## src/rtl/approx_mul_pkg.sv

```systemverilog
// Shared types and helpers for the approximate multiplier pipeline.
// Optional error statistics are enabled with APPROX_MUL_ERR_STATS_EN.
package approx_mul_pkg;

  typedef enum logic [1:0] {
    MODE_EXACT  = 2'b00,
    MODE_OR     = 2'b01,
    MODE_ACARRY = 2'b10,
    MODE_ELIM   = 2'b11
  } mode_e;

  // Width of one compressed row-pair value V_p.
  function automatic int vp_width(input int width);
    return width + 2;
  endfunction

endpackage

```

## src/rtl/approx_ha_pair.sv

```systemverilog
// One row pair compressed by a configurable half-adder array into V_p.
// Purely combinational; instantiated once per row pair by approx_mul_pipe.
module approx_ha_pair
  import approx_mul_pkg::*;
#(
  parameter int WIDTH = 8
) (
  input  logic [WIDTH-1:0]         row_a,
  input  logic [WIDTH-1:0]         row_b,
  input  logic [2*(WIDTH-1)-1:0]   mode,
  output logic [vp_width(WIDTH)-1:0] vp
);

  localparam int VW = vp_width(WIDTH);

  logic a, b, s, c;

  always_comb begin
    // NOTE: every variable written here gets a value before any branch, so no latch is inferred.
    a  = 1'b0;
    b  = 1'b0;
    s  = 1'b0;
    c  = 1'b0;
    vp = VW'(row_a[0]) + (VW'(row_b[WIDTH-1]) << WIDTH);
    for (int j = 1; j < WIDTH; j++) begin
      a = row_a[j];
      b = row_b[j-1];
      unique case (mode_e'(mode[2*(j-1) +: 2]))
        MODE_EXACT:  begin s = a ^ b; c = a & b; end
        MODE_OR:     begin s = a | b; c = 1'b0;  end
        MODE_ACARRY: begin s = 1'b0;  c = a;     end
        MODE_ELIM:   begin s = 1'b0;  c = 1'b0;  end
      endcase
      vp = vp + (VW'(s) << j) + (VW'(c) << (j + 1));
    end
  end

endmodule

```

## src/rtl/approx_mul_pipe.sv

```systemverilog
// Pipelined approximate WIDTHxWIDTH multiplier with a per-pair mode table.
// Define APPROX_MUL_ERR_STATS_EN to add exact-product error statistics.
module approx_mul_pipe
  import approx_mul_pkg::*;
#(
  parameter  int WIDTH  = 8,
  parameter  int STAT_W = 32,
  localparam int NPAIR  = WIDTH / 2
) (
  input  logic                       clk,
  input  logic                       rst,
  input  logic                       in_valid,
  output logic                       in_ready,
  input  logic [WIDTH-1:0]           in_x,
  input  logic [WIDTH-1:0]           in_y,
  output logic                       out_valid,
  input  logic                       out_ready,
  output logic [2*WIDTH-1:0]         out_prod,
  input  logic                       cfg_we,
  input  logic [$clog2(NPAIR)-1:0]   cfg_addr,
  input  logic [2*(WIDTH-1)-1:0]     cfg_data,
  input  logic                       stat_clr,
  output logic [31:0]                stat_ops,
  output logic [STAT_W-1:0]          stat_err
);

  localparam int CW = 2 * (WIDTH - 1);
  localparam int VW = vp_width(WIDTH);
  localparam int PW = 2 * WIDTH;

  logic [CW-1:0]    cfg_q  [NPAIR];
  logic [CW-1:0]    snap_q [NPAIR];
  logic [WIDTH-1:0] x_q, y_q;
  logic [VW-1:0]    vp_d   [NPAIR];
  logic [VW-1:0]    vp_q   [NPAIR];
  logic [PW-1:0]    prod_d, prod_q;
  logic             s0_valid_q, s1_valid_q, s2_valid_q;

  // The whole pipe advances together; only a refused output holds it.
  assign in_ready  = !(s2_valid_q && !out_ready);
  assign out_valid = s2_valid_q;
  assign out_prod  = prod_q;

  for (genvar gp = 0; gp < NPAIR; gp++) begin : g_pair
    approx_ha_pair #(.WIDTH(WIDTH)) u_pair (
      .row_a (y_q & {WIDTH{x_q[2*gp]}}),
      .row_b (y_q & {WIDTH{x_q[2*gp+1]}}),
      .mode  (snap_q[gp]),
      .vp    (vp_d[gp])
    );
  end

  always_comb begin
    prod_d = '0;
    for (int p = 0; p < NPAIR; p++) begin
      prod_d = prod_d + (PW'(vp_q[p]) << (2 * p));
    end
  end

  // Control state and the mode table; all-zero table means every cell exact.
  always_ff @(posedge clk) begin
    if (rst) begin
      s0_valid_q <= 1'b0;
      s1_valid_q <= 1'b0;
      s2_valid_q <= 1'b0;
      prod_q     <= '0;
      for (int p = 0; p < NPAIR; p++) begin
        cfg_q[p] <= '0;
      end
    end else begin
      // NOTE: sequential state uses non-blocking assignments so every register samples pre-edge values.
      if (cfg_we && int'(cfg_addr) < NPAIR) begin
        cfg_q[cfg_addr] <= cfg_data;
      end
      if (in_ready) begin
        s0_valid_q <= in_valid;
        s1_valid_q <= s0_valid_q;
        s2_valid_q <= s1_valid_q;
        if (s1_valid_q) begin
          prod_q <= prod_d;
        end
      end
    end
  end

  // NOTE: datapath registers are left unreset; the stage valid bits make their contents irrelevant.
  always_ff @(posedge clk) begin
    if (in_ready) begin
      if (in_valid) begin
        x_q    <= in_x;
        y_q    <= in_y;
        snap_q <= cfg_q;
      end
      if (s0_valid_q) begin
        vp_q <= vp_d;
      end
    end
  end

`ifdef APPROX_MUL_ERR_STATS_EN
  localparam int SW = ((STAT_W > PW) ? STAT_W : PW) + 1;

  logic [PW-1:0]     exact1_q, exact2_q, diff;
  logic [SW-1:0]     err_sum;
  logic [STAT_W-1:0] err_d, err_q;
  logic [31:0]       ops_q;

  always_ff @(posedge clk) begin
    if (in_ready) begin
      if (s0_valid_q) begin
        exact1_q <= PW'(x_q) * PW'(y_q);
      end
      if (s1_valid_q) begin
        exact2_q <= exact1_q;
      end
    end
  end

  always_comb begin
    diff    = (exact2_q >= prod_q) ? (exact2_q - prod_q) : (prod_q - exact2_q);
    err_sum = SW'(err_q) + SW'(diff);
    err_d   = (err_sum > SW'({STAT_W{1'b1}})) ? '1 : err_sum[STAT_W-1:0];
  end

  always_ff @(posedge clk) begin
    if (rst || stat_clr) begin
      ops_q <= '0;
      err_q <= '0;
    end else if (s2_valid_q && out_ready) begin
      ops_q <= ops_q + 32'd1;
      err_q <= err_d;
    end
  end

  assign stat_ops = ops_q;
  assign stat_err = err_q;
`else
  logic unused_stat_clr;

  assign unused_stat_clr = stat_clr;
  assign stat_ops        = '0;
  assign stat_err        = '0;
`endif

endmodule

```

## config.mk

```make
export PLATFORM = asap7
export DESIGN_NAME = approx_mul_pipe
export DESIGN_NICKNAME = d
export VERILOG_FILES = /design/src/rtl/approx_mul_pkg.sv /design/src/rtl/approx_ha_pair.sv /design/src/rtl/approx_mul_pipe.sv
export SDC_FILE = /design/constraint.sdc
export NUM_CORES = 1
export LEC_CHECK = 0
export ABC_AREA = 1
export BUFFER_PORTS_ARGS = -buffer_cell BUFx2_ASAP7_75t_R
export CORE_UTILIZATION = 55
export CORNER = TC
export CTS_BUF_LIST = BUFx4_ASAP7_75t_R
export DETAILED_ROUTE_END_ITERATION = 12
export PLACE_DENSITY_LB_ADDON = 0.25
export SLEW_MARGIN = 20
export SYNTH_ARGS = -nofsm -noshare
export SYNTH_HDL_FRONTEND = slang
export SYNTH_SLANG_ARGS = --single-unit
```

## constraint.sdc

```tcl
# times in ps, capacitances in fF
create_clock -name clk -period 450 [get_ports clk]
set_clock_uncertainty 5 [all_clocks]
set_input_delay 90 -clock clk [delete_from_list [all_inputs] [get_ports clk]]
set_output_delay 90 -clock clk [all_outputs]
set_load 10 [all_outputs]
```

After elaboration in Yosys (flattened, before gate mapping) --
Index checks and enable logic that the tools add are counted.
Cells by class: shift-type cells 0, multiplexer cells 59, bitwise logic cells 94, order comparisons 2, divide/modulo/power cells 0, $mul 0, add/subtract/negate cells 63, eq/ne operators 84, reduce and logical (&&, ||, !) cells 91
Operator list (number):
- 1-bit one-hot mux with 3 select lines | 56
- 2-bit == test, second input constant | 56
- 2-bit OR reduction | 56
- 10-bit by 3-bit adder with 10-bit output | 8
- 10-bit by 4-bit adder with 10-bit output | 8
- 10-bit by 5-bit adder with 10-bit output | 8
- 10-bit by 6-bit adder with 10-bit output | 8
- 10-bit by 7-bit adder with 10-bit output | 8
- 10-bit by 8-bit adder with 10-bit output | 8
- 8-bit bitwise AND | 8
- 56-bit bitwise mux | 1
- 2-bit by 1-bit == test with 1-bit output, second input constant | 28
- 2-bit zero test | 28
- 1-bit by 9-bit adder with 10-bit output | 4
- 10-bit by 2-bit adder with 10-bit output | 4
- 10-bit by 9-bit adder with 10-bit output | 4
- 1-bit bitwise AND | 28
- 14-bit demux with 2-bit select | 1
- 1-bit OR | 28
- 1-bit bitwise XOR | 28
- 15-bit by 16-bit adder with 16-bit output | 1
- 13-bit by 14-bit adder with 15-bit output | 1
- 14-bit two-way mux | 1
- 10-bit by 12-bit adder with 13-bit output | 1
- 7 further kinds | 11
Storage, ports and cells: memory bits (writable) 0, memories 0, logic and storage cells 411, input bits 38, register bits after elaboration 187, latch bits 0, output and inout port bits 82, memory bits (read-only) 0

Logic depth before layout (Yosys ltp) --
Gate-level depths: netlist of the first run.
depth after elaboration 17, depth in mapped cells 19, gate-level depth less buffers 18

By module --
Synthesis of the first run repeated with hierarchy kept, for this count alone.
Unflattened totals: cells, all modules 1468, area total of the unflattened synthesis 169.070 µm²
By module, submodules not included:
- approx_mul_pipe | area an instance 129.820 µm², times used 1, seq. area each 54.529 µm², cells an instance 1084
- approx_ha_pair | area an instance 9.812 µm², times used 4, seq. area each 0.000 µm², cells an instance 96

Worst setup path before layout of the first run --
No wires, ideal clock.
path kind register to register, from register y_q[1], to register vp_q[18] (netlist bit), library setup time 21.4 ps, stages on the path, launching flop included 19, required time 423.6 ps, period minus slack after synthesis 463.7 ps, arrival time 437.3 ps, slack -13.7 ps, buffers on the path 1, cell sequence DFFHQNx1 > INVx2 > BUFx3 > AND3x1 > INVx1 > AO21x1 > INVx1 > NAND2x2 > FAx1 > INVx1 > OA22x2 > AOI22x1 > FAx1 > INVx1 > FAx1 > INVx1 > FAx1 > OR3x1 > OAI21x1
Between the ends: word-level cells in the longest chain between the ends 17, elaborated cells between the ends (all ways) 26, those cells by class add/sub (14); mux (4); bitwise (8)
RTL lines:
- start: declaration | RTL line approx_mul_pipe.sv:33 | logic [WIDTH-1:0] x_q, y_q;
- start signal: assignment | RTL line approx_mul_pipe.sv:91 | y_q <= in_y;
- 8-bit bitwise AND | RTL line approx_mul_pipe.sv:46 | .row_a (y_q & {WIDTH{x_q[2*gp]}}),
- 1-bit bitwise XOR or 1-bit OR (tied branches) | RTL line approx_ha_pair.sv:29, approx_ha_pair.sv:30
- 1-bit one-hot mux with 3 select lines | RTL line approx_ha_pair.sv:28 | unique case (mode_e'(mode[2*(j-1) +: 2]))
- 10-bit by 2-bit adder with 10-bit output | RTL line approx_ha_pair.sv:34 | vp = vp + (VW'(s) << j) + (VW'(c) << (j + 1));
- 10-bit by 3-bit adder with 10-bit output (2 in series) | RTL line approx_ha_pair.sv:34
- 10-bit by 4-bit adder with 10-bit output * (2 in series) | RTL line approx_ha_pair.sv:34
- 10-bit by 5-bit adder with 10-bit output * (2 in series) | RTL line approx_ha_pair.sv:34
- 10-bit by 6-bit adder with 10-bit output * (2 in series) | RTL line approx_ha_pair.sv:34
- 10-bit by 7-bit adder with 10-bit output * (2 in series) | RTL line approx_ha_pair.sv:34
- 10-bit by 8-bit adder with 10-bit output * (2 in series) | RTL line approx_ha_pair.sv:34
- 10-bit by 9-bit adder with 10-bit output * | RTL line approx_ha_pair.sv:34
- end signal: assignment | RTL line approx_mul_pipe.sv:95 | vp_q <= vp_d;
- end: declaration | RTL line approx_mul_pipe.sv:35 | logic [VW-1:0] vp_q [NPAIR];
Mark *: on every way between the ends. The rest lies on a longest branch, timed or not. A chain may end at the register's enable or synchronous reset.

Worst setup path after layout of the first run --
from register y_q[2], to register vp_q[18] (netlist bit)
Between the ends: word-level cells in the longest chain between the ends 15, elaborated cells between the ends (all ways) 24, those cells by class add/sub (12); mux (4); bitwise (8)
RTL lines (RTL line):
- 8-bit bitwise AND | approx_mul_pipe.sv:46
- 1-bit bitwise XOR or 1-bit OR (tied branches) | approx_ha_pair.sv:29, approx_ha_pair.sv:30
- 1-bit one-hot mux with 3 select lines | approx_ha_pair.sv:28
- 10-bit by 3-bit adder with 10-bit output | approx_ha_pair.sv:34
- 10-bit by 4-bit adder with 10-bit output (2 in series) | approx_ha_pair.sv:34
- 10-bit by 5-bit adder with 10-bit output * (2 in series) | approx_ha_pair.sv:34
- 10-bit by 6-bit adder with 10-bit output * (2 in series) | approx_ha_pair.sv:34
- 10-bit by 7-bit adder with 10-bit output * (2 in series) | approx_ha_pair.sv:34
- 10-bit by 8-bit adder with 10-bit output * (2 in series) | approx_ha_pair.sv:34
- 10-bit by 9-bit adder with 10-bit output * | approx_ha_pair.sv:34
Marks and branches as above.

==> flow_summary.yaml, run 1 <==
global_route:
  grt_use_total_pct: 9.29
  grtUsagem3_pct: 18.1
  grt_remaining_overflow: 0
  grtUsagem2_pct: 23.0
  first_global_vias: 8629
  grt_max_degree: 68
  grt_pass1_wl_mm: 4.14
  grt_busiest_layer: "M2"
  grt_use_m4_pct: 2.48
clock_tree:
  clk_pin_slew_worst_paths_ps: 35
  cts_max_level: 4
  numCtsBuffers: 17
  cts_tree: "built"
  cts.sinks: 187
  clk_path_buf_depth: 2
  cts-root-buf: "BUFx4"
  clk_latency_ps: 83
logic_synthesis:
  netlist_area_um2: 149
  synth_cell_type_count: 36
  yosysWarnings: 1
  ys_seq_elements: 187
  synthCells: 1249
  synth_seq_area_share_pct: 36.7
  syn_area_per_cell_um2: 0.119
timing:
  fin_crit_ps: 457
  holdWs_ps: 20.2
  fmax_ghz: 2.19
  maxSlewViolCount: 0
  setup_ws_ps: -7.40
  worst_pin_slew_ps: 138
  finalHoldViolations: 0
  fin_crit_sh_pct: 102
  setup_viol: 3
  grt_setup_unrepaired: "yes"
  tns_ps: -9.17
  relSlewSlack_pct: 57.0
placed_design:
  io_buffers: 54
  routabilityCongestion: 0.542
  dp.cells: 1407
  dpl.hpwl_mm: 2.01
setup_path:
  cp.required_ps: 509
  end_kind: "flip-flop"
  start_kind: "flip-flop"
  path_cells: "NOR2x1, NAND2x1, OR3x1, AND3x2, NAND2x2, FAx1, INVx1, AO21x1, AOI22x1, FAx1, INVx1, FAx1, INVx1, FAx1, OR3x1, OAI21x1"
  reg2reg_slack_ps: -7
  slowest_delay_ps: 81
  worstPathMaxFanout: 5
  path_buf_inv: 3
  r2r_start: "y_q[2]"
  crit_family: "simple AND/OR/NAND/NOR gates"
  cpMaxStageDelayCell: "DFFHQNx2"
  cp.arrival_ps: 516
  worstReg2RegEnd: "vp_q[18]"
  criticalPathCategory: "reg -> reg"
  path_common_cell: "FAx1"
  worstRegToRegCells: 16
min_path:
  min_path_type: "in -> reg"
  whs_path_depth: 2
  min_from: "in_y[0]"
  min_to: "y_q[0]"
route:
  postRouteAntennaNets: 0
  wirelength_mm: 2.56
  vias: 9375
  route.m3.wl_mm: 1.23
  via_per_inst: 6.47
  avgRoutedWirePerCell_um: 1.77
  post-route-drc-count: 0
  wl_m2_mm: 1.08
  m4_length_um: 191
  drt_iter0_drc: 256
  drt_pass1_iterations: 4
final_layout:
  insertedDiodeCount: 0
  stdcell_count: 1450
  layout-drive-gt1-share_pct: 25.7
  fin_nets: 1390
  final_util_pct: 60.7
  syn2layout_area_growth_pct: 8.58
outcome:
  status: "finished with violations"
  violations: "negative setup slack"
die:
  die_x_um: 18.4
  pin_count: 120
  start_util_pct: 55.9
  die_area_um2: 340
  die_h_um: 18.4
  core_um2: 266
  rows: 60
pwr:
  powerDensity_mw_per_mm2: 9120
  vdd_ir_drop_max_v: 0.00612
  power_uw: 1470
  leakagePower_uw: 0.134
job:
  drv_cap: 0
==> per-layer routing <==
layer | part of all wire, % | up-vias
M7 | 0 | -
M6 | 0 | 0
M5 | 2.3 | 0
M4 | 7.5 | 83
M3 | 48 | 434
M2 | 42 | 4976
M1 | - | 3882
==> Yosys cell counts <==
| master | number | area [um2] |
|---|---|---|
| AND2x2 | 15 | 1.31 |
| AND2x4 | 1 | 0.146 |
| AND3x1 | 46 | 4.02 |
| AND4x1 | 1 | 0.102 |
| AO21x1 | 98 | 8.57 |
| AO21x2 | 1 | 0.102 |
| AO22x1 | 3 | 0.394 |
| AO32x1 | 6 | 0.700 |
| AOI21x1 | 25 | 2.92 |
| AOI22x1 | 3 | 0.437 |
| BUFx2 | 112 | 8.16 |
| BUFx3 | 12 | 1.05 |
| BUFx4f | 2 | 0.233 |
| BUFx6f | 2 | 0.292 |
| DFFHQNx1 | 187 | 54.5 |
| FAx1 | 35 | 7.14 |
| INVx1 | 213 | 9.32 |
| INVx2 | 8 | 0.467 |
| MAJx2 | 2 | 0.262 |
| NAND2x1 | 121 | 10.6 |
| NAND2x2 | 3 | 0.437 |
| NAND3x1 | 5 | 0.802 |
| NOR2x1 | 115 | 10.1 |
| NOR2x2 | 2 | 0.292 |
| OA211x2 | 60 | 7.00 |
| OA21x2 | 69 | 7.04 |
| OA22x2 | 1 | 0.146 |
| OAI21x1 | 38 | 4.43 |
| OAI22x1 | 5 | 0.729 |
| OR2x2 | 3 | 0.262 |
| OR3x1 | 27 | 2.36 |
| TIELOx1 | 1 | 0.0437 |
| XNOR2x1 | 3 | 0.525 |
| XNOR2x2 | 7 | 1.12 |
| XOR2x1 | 1 | 0.175 |
| XOR2x2 | 16 | 2.57 |
==> logic make-up (layout without fill, tap and decap cells) <==
kind of cell	Yosys count	count (layout)	synth area share [%]
buf+inv	349	367	13.1
xor+xnor	27	27	2.95
fa+ha+maj	37	37	4.98
flops	187	187	36.7
compound gates	309	309	21.8
other cells	1	64	0.0294
simple gates	339	339	20.4
==> registers in the layout (all words and copies together) (netlist names) <==
register and cells:
y_q 8, out_prod 16, x_q 8, s0_valid_q 1
vp_q 40, s1_valid_q 1, out_valid 1, cfg_q 56
snap_q 56
==> area by class of cell <==
| type | instances | area (um2) |
|---|---|---|
| Clock buffer | 17 | 1.74 |
| Tie cell | 64 | 2.80 |
| Timing Repair Buffer | 114 | 9.71 |
| Clock inverter | 15 | 4.71 |
| Fill cell | 1436 | 104 |
| Multi-Input combinational cell | 712 | 74.7 |
| Sequential cell | 187 | 54.5 |
| Inverter | 221 | 9.84 |
| Tap cell | 120 | 3.50 |
==> placed cells by master, fill, tap and decap left out, types with 2 or more instances in the layout <==
| master | Yosys | layout |
|---|---|---|
| AND3x2 | 0 | 2 |
| AO22x1 | 3 | 3 |
| CKINVDCx9p33 | 0 | 2 |
| NAND2x1 | 121 | 121 |
| DFFHQNx1 | 187 | 186 |
| BUFx4 | 0 | 17 |
| CKINVDCx5p33 | 0 | 5 |
| OAI21x1 | 38 | 38 |
| OR3x1 | 27 | 27 |
| NOR2x2 | 2 | 2 |
| NAND3x1 | 5 | 5 |
| INVx1 | 213 | 209 |
| NAND2x2 | 3 | 3 |
| FAx1 | 35 | 35 |
| XNOR2x2 | 7 | 7 |
| AND3x1 | 46 | 44 |
| TIELOx1 | 1 | 64 |
| XOR2x2 | 16 | 17 |
| AO21x1 | 98 | 98 |
| AND2x2 | 15 | 15 |
| OA21x2 | 69 | 69 |
| CKINVDCx10 | 0 | 3 |
| BUFx2 | 112 | 54 |
| OAI22x1 | 5 | 5 |
| OA211x2 | 60 | 60 |
| NOR2x1 | 115 | 115 |
| AO32x1 | 6 | 6 |
| OR2x2 | 3 | 3 |
| CKINVDCx11 | 0 | 2 |
| BUFx3 | 12 | 51 |
| XNOR2x1 | 3 | 3 |
| BUFx6f | 2 | 9 |
| AOI21x1 | 25 | 25 |
| MAJx2 | 2 | 2 |
| INVx2 | 8 | 13 |
| AOI22x1 | 3 | 3 |
==> what timing repair did <==
| action | in CTS | in global routing |
|---|---|---|
| pin swaps | 3 | 9 |
| resized for setup | 4 | 4 |
| hold buffers | 0 | 0 |
| setup buffers | 4 | 7 |
| setup endpoints to repair | 4 | 8 |
==> worst max-delay path by stage <==
stage	start	endpoint	slack, ps	cells past startpoint
after floorplan	y_q[1]	vp_q[18]	-9	18
after global placement	y_q[2]	vp_q[18]	-7	16
after detailed placement	y_q[2]	vp_q[18]	-13	16
after CTS	y_q[2]	vp_q[18]	-5	16
after global routing	y_q[2]	vp_q[18]	-28	16
final	y_q[2]	vp_q[18]	-7	16
==> where the power goes <==
part	switching, uW	internal (uW)
clock network	222	101
logic	307	240
registers	41.8	561
total	571	902
==> metrics by stage <==
step                      setup WS, ps  cell area, um2
after floorplan                  -8.66             152
after global routing             -28.5             162
after global placement           -6.67             154
final                            -7.40             162
after CTS                        -5.30             161
after detailed placement         -13.1             154
Power figures use the tool's default switching activity.
==> run 2, diff against run 1 <==
- ABC_CLOCK_PERIOD_IN_PS: not set -> 450
- SETUP_SLACK_MARGIN: not set -> 50.0
==> flow_summary.yaml, run 2 (same netlist as run 1, synthesis figures left out) <==
route:
  avgRoutedWirePerCell_um: 1.73
  vias: 9382
  post-route-drc-count: 0
  via_per_inst: 6.40
  drt_iter0_drc: 323
  drt_pass1_iterations: 4
  postRouteAntennaNets: 0
  wirelength_mm: 2.55
final_layout:
  layout-drive-gt1-share_pct: 27.2
  mostFrequentLayoutCells: "INVx1 (203), DFFHQNx1 (186), NAND2x1 (121)"
  final_util_pct: 61.0
  reg.largest.list: "cfg_q x56, snap_q x56, vp_q x40"
  stdcell_count: 1467
  insertedDiodeCount: 0
  layout_commonest_cell: "INVx1"
  syn2layout_area_growth_pct: 9.11
  fin_nets: 1407
timing:
  finalHoldViolations: 0
  setup_ws_ps: -2.79
  grt_setup_unrepaired: "yes"
  fin_crit_ps: 453
  setup_viol: 3
  fmax_ghz: 2.21
  fin_crit_sh_pct: 101
  tns_ps: -4.74
  maxSlewViolCount: 0
  relSlewSlack_pct: 41.3
  worst_pin_slew_ps: 188
setup_path:
  end_kind: "flip-flop"
  cp.required_ps: 512
  criticalPathCategory: "reg -> reg"
  r2r_start: "y_q[1]"
  startpoint: "y_q[1]"
  cp.arrival_ps: 515
  start_kind: "flip-flop"
  worstPathMaxFanout: 6
die:
  die_area_um2: 340
  die_h_um: 18.4
  start_util_pct: 55.9
  pin_count: 120
  rows: 60
  core_um2: 266
  die_x_um: 18.4
clock_tree:
  numCtsBuffers: 17
  clk_path_buf_depth: 2
  cts-root-buf: "BUFx4"
  cts_max_level: 4
  cts_tree: "built"
  clk_latency_ps: 83
  cts.sinks: 187
  clk_pin_slew_worst_paths_ps: 36
pwr:
  power_uw: 1490
  powerDensity_mw_per_mm2: 9190
  vdd_ir_drop_max_v: 0.00602
  leakagePower_uw: 0.138
global_route:
  first_global_vias: 8519
  grt_max_degree: 72
  grt_use_total_pct: 9.17
  grt_remaining_overflow: 0
  grt_pass1_wl_mm: 4.09
job:
  drv_cap: 0
min_path:
  min_from: "in_x[5]"
  min_path_type: "in -> reg"
placed_design:
  routabilityCongestion: 0.533
  dp.cells: 1406
  dpl.hpwl_mm: 2.01
  pre_cts_slack_ps: -4.93
  io_buffers: 54
outcome:
  violations: "negative setup slack"
  status: "finished with violations"
-- run 2: per-layer routing --
layer  wire, um  part of all wire (%)  GRT usage, %
M3         1240                    49          18.3
M4          159                   6.2          2.35
M7            0                     0             0
M5           50                   2.0          1.64
M2         1100                    43          22.5
M6            0                     0             0
-- run 2: power by group --
| part | total (uW) | internal [uW] | switching, uW |
|---|---|---|---|
| logic | 573 | 259 | 314 |
| registers | 603 | 561 | 41.6 |
| clock network | 316 | 102 | 214 |
-- run 2: what timing repair did --
item                                    CTS  global route
hold buffers                              0             0
endpoints found under the setup margin   18            21
gates cloned                              0             0
setup buffers                            22             7
resized for setup                        13             4
pin swaps                                30            24
-- run 2: area by class of cell --
| class | instances | area [um2] |
|---|---|---|
| Clock buffer | 18 | 1.84 |
| Clock inverter | 14 | 3.40 |
| Fill cell | 1457 | 104 |
| Inverter | 221 | 9.94 |
| Multi-Input combinational cell | 712 | 74.9 |
| Sequential cell | 187 | 54.5 |
| Tap cell | 120 | 3.50 |
| Tie cell | 64 | 2.80 |
| Timing Repair Buffer | 131 | 11.4 |
-- run 2: worst paths after layout --
kind / to / depth (start not counted) / slack, ps
setup / recovery: vp_q[38] / 18 / -3
hold / removal: x_q[5] / 2 / 20
setup reg to reg: vp_q[38] / 18 / -3
hold reg to reg: vp_q[30] / 1 / 46
-- run 2: per-stage QoR --
step,cell area (um2),hold slack (ps)
5_1_grt,162,13.0
3_3_place_gp,154,46.0
3_5_place_dp,154,47.0
4_1_cts,162,18.1
6_report,162,19.5
2_1_floorplan,152,44.3
-- run 2: critical path, cell delays in order (launching register included) --
cell and delay, ps:
DFFHQNx1 64, INVx2 20, AO21x1 24, INVx1 11
AND3x1 27, AOI21x1 13, INVx2 13, NAND2x2 11
FAx1 20, INVx1 22, MAJx2 32, OAI21x1 15
FAx1 19, INVx1 18, FAx1 19, INVx1 19
FAx1 51, NOR2x1 16, AO21x1 16
==> run 3, diff against run 2 <==
- ABC_CLOCK_PERIOD_IN_PS: 450 -> 540
- CORE_UTILIZATION: 55 -> 60
- clock period: 450 -> 540 ps (I/O delays scaled with it)
==> flow_summary.yaml, run 3 (same netlist as run 1, synthesis figures left out) <==
outcome:
  status: "completed"
final_layout:
  insertedDiodeCount: 0
  mostFrequentLayoutCells: "INVx1 (212), DFFHQNx1 (185), NAND2x1 (121)"
  layout-drive-gt1-share_pct: 23.1
  reg.largest.list: "cfg_q x56, snap_q x56, vp_q x40"
  syn2layout_area_growth_pct: 4.89
  final_area_um2: 156
  layout_commonest_cell: "INVx1"
  fin_nets: 1352
setup_path:
  path_buf_inv: 6
  path_common_cell: "INVx1"
  start_kind: "flip-flop"
  startpoint: "x_q[4]"
  end_kind: "flip-flop"
  reg2reg_slack_ps: 69
  slowest_delay_ps: 58
  criticalPathCategory: "reg -> reg"
  path_cells: "INVx1, AND3x1, INVx1, AO21x1, INVx1, NAND2x2, FAx1, INVx1, OA22x2, AOI22x1, FAx1, INVx1, FAx1, INVx1, FAx1, OR3x1, OAI21x1"
  crit_family: "buffers and inverters"
  cpMaxStageDelayCell: "DFFHQNx1"
  cp.required_ps: 599
  cp.arrival_ps: 530
  r2r_start: "x_q[4]"
  worstPathMaxFanout: 9
die:
  pin_count: 120
  die_area_um2: 315
  die_h_um: 17.7
  die_x_um: 17.7
  rows: 58
  core_um2: 246
  start_util_pct: 60.4
pwr:
  power.share.combinational_pct: 36.2
  power_uw: 1200
  vdd_ir_drop_max_v: 0.00450
  p_switching_uw: 465
  powerDensity_mw_per_mm2: 7670
  p_seq_share_pct: 42.3
  leakagePower_uw: 0.128
  clkPwrFrac_pct: 21.6
  p_sw_share_pct: 38.8
  p_int_uw: 733
global_route:
  first_global_vias: 8444
  grt_remaining_overflow: 0
  grt_max_degree: 57
  grt_use_total_pct: 9.67
  grt_busiest_layer: "M2"
  grt_use_m4_pct: 2.58
  grtUsagem2_pct: 22.9
  grtUsagem3_pct: 19.5
  grt_pass1_wl_mm: 4.00
clock_tree:
  clk_path_buf_depth: 2
  clk_latency_ps: 81
  cts_max_level: 4
  clk_pin_slew_worst_paths_ps: 33
  hold_buffers: 0
  cts.sinks: 187
  numCtsBuffers: 17
  cts-root-buf: "BUFx4"
  cts_tree: "built"
route:
  drt_pass1_iterations: 4
  vias: 9228
  drt_iter0_drc: 279
  wl_m2_mm: 1.03
  postRouteAntennaNets: 0
  route.m3.wl_mm: 1.22
  wirelength_mm: 2.50
  m4_length_um: 177
  avgRoutedWirePerCell_um: 1.78
  via_per_inst: 6.56
  post-route-drc-count: 0
job:
  drv_cap: 0
timing:
  relSlewSlack_pct: 25.1
  finalHoldViolations: 0
  grt_setup_unrepaired: "no"
  maxSlewViolCount: 0
  worst_pin_slew_ps: 240
  fin_crit_ps: 471
  fin_crit_sh_pct: 87.2
  fmax_ghz: 2.12
  setup_viol: 0
  tns_ps: 0
min_path:
  min_path_type: "in -> reg"
  min_from: "in_x[5]"
placed_design:
  dpl.hpwl_mm: 1.98
  io_buffers: 54
  place_area_um2: 151
  routabilityCongestion: 0.550
run 3: power groups by stage:
stage	Sequential [uW]	Clock, uW	Combinational [uW]
4_1_cts	506	260	434
3_3_place_gp	523	0	428
6_report	506	258	433
3_5_place_dp	524	0	433
5_1_grt	509	270	454
2_1_floorplan	512	0	415
run 3: worst paths after layout:
kind	depth (start not counted)	end
hold reg to reg	1	vp_q[24]
setup reg to reg	17	vp_q[18]
hold / removal	2	x_q[5]
setup / recovery	17	vp_q[18]
run 3: repair_timing:
action / in CTS / in global routing
gates resized for setup: 0 / 4
endpoints found under the setup margin: 0 / 3
setup buffers: 0 / 4
run 3: final cells by class:
class                           count  area, um2
Sequential cell                   187       54.6
Clock buffer                       17       1.74
Inverter                          221       9.81
Timing Repair Buffer               76       6.04
Tap cell                          116       3.38
Clock inverter                     14       3.05
Multi-Input combinational cell    712       74.6
Fill cell                        1379       90.1
Tie cell                           64       2.80
run 3: per-stage QoR:
stage                     util [%]  instances  setup slack, ps  hold slack, ps
after floorplan                  -       1312             76.3            44.3
after global placement        61.3       1372             60.8            45.9
after detailed placement      61.3       1372             56.0            47.1
after CTS                     63.2       1403             52.5            37.6
after global routing          63.4       1407             49.8            32.3
final                         63.4       1407             69.1            39.8
run 3: metal layers:
layer,part of all wire (%),up-vias
M1,-,3806
M2,41,4923
M3,49,410
M4,7.1,89
M5,2.7,0
M6,0,0
M7,0,-
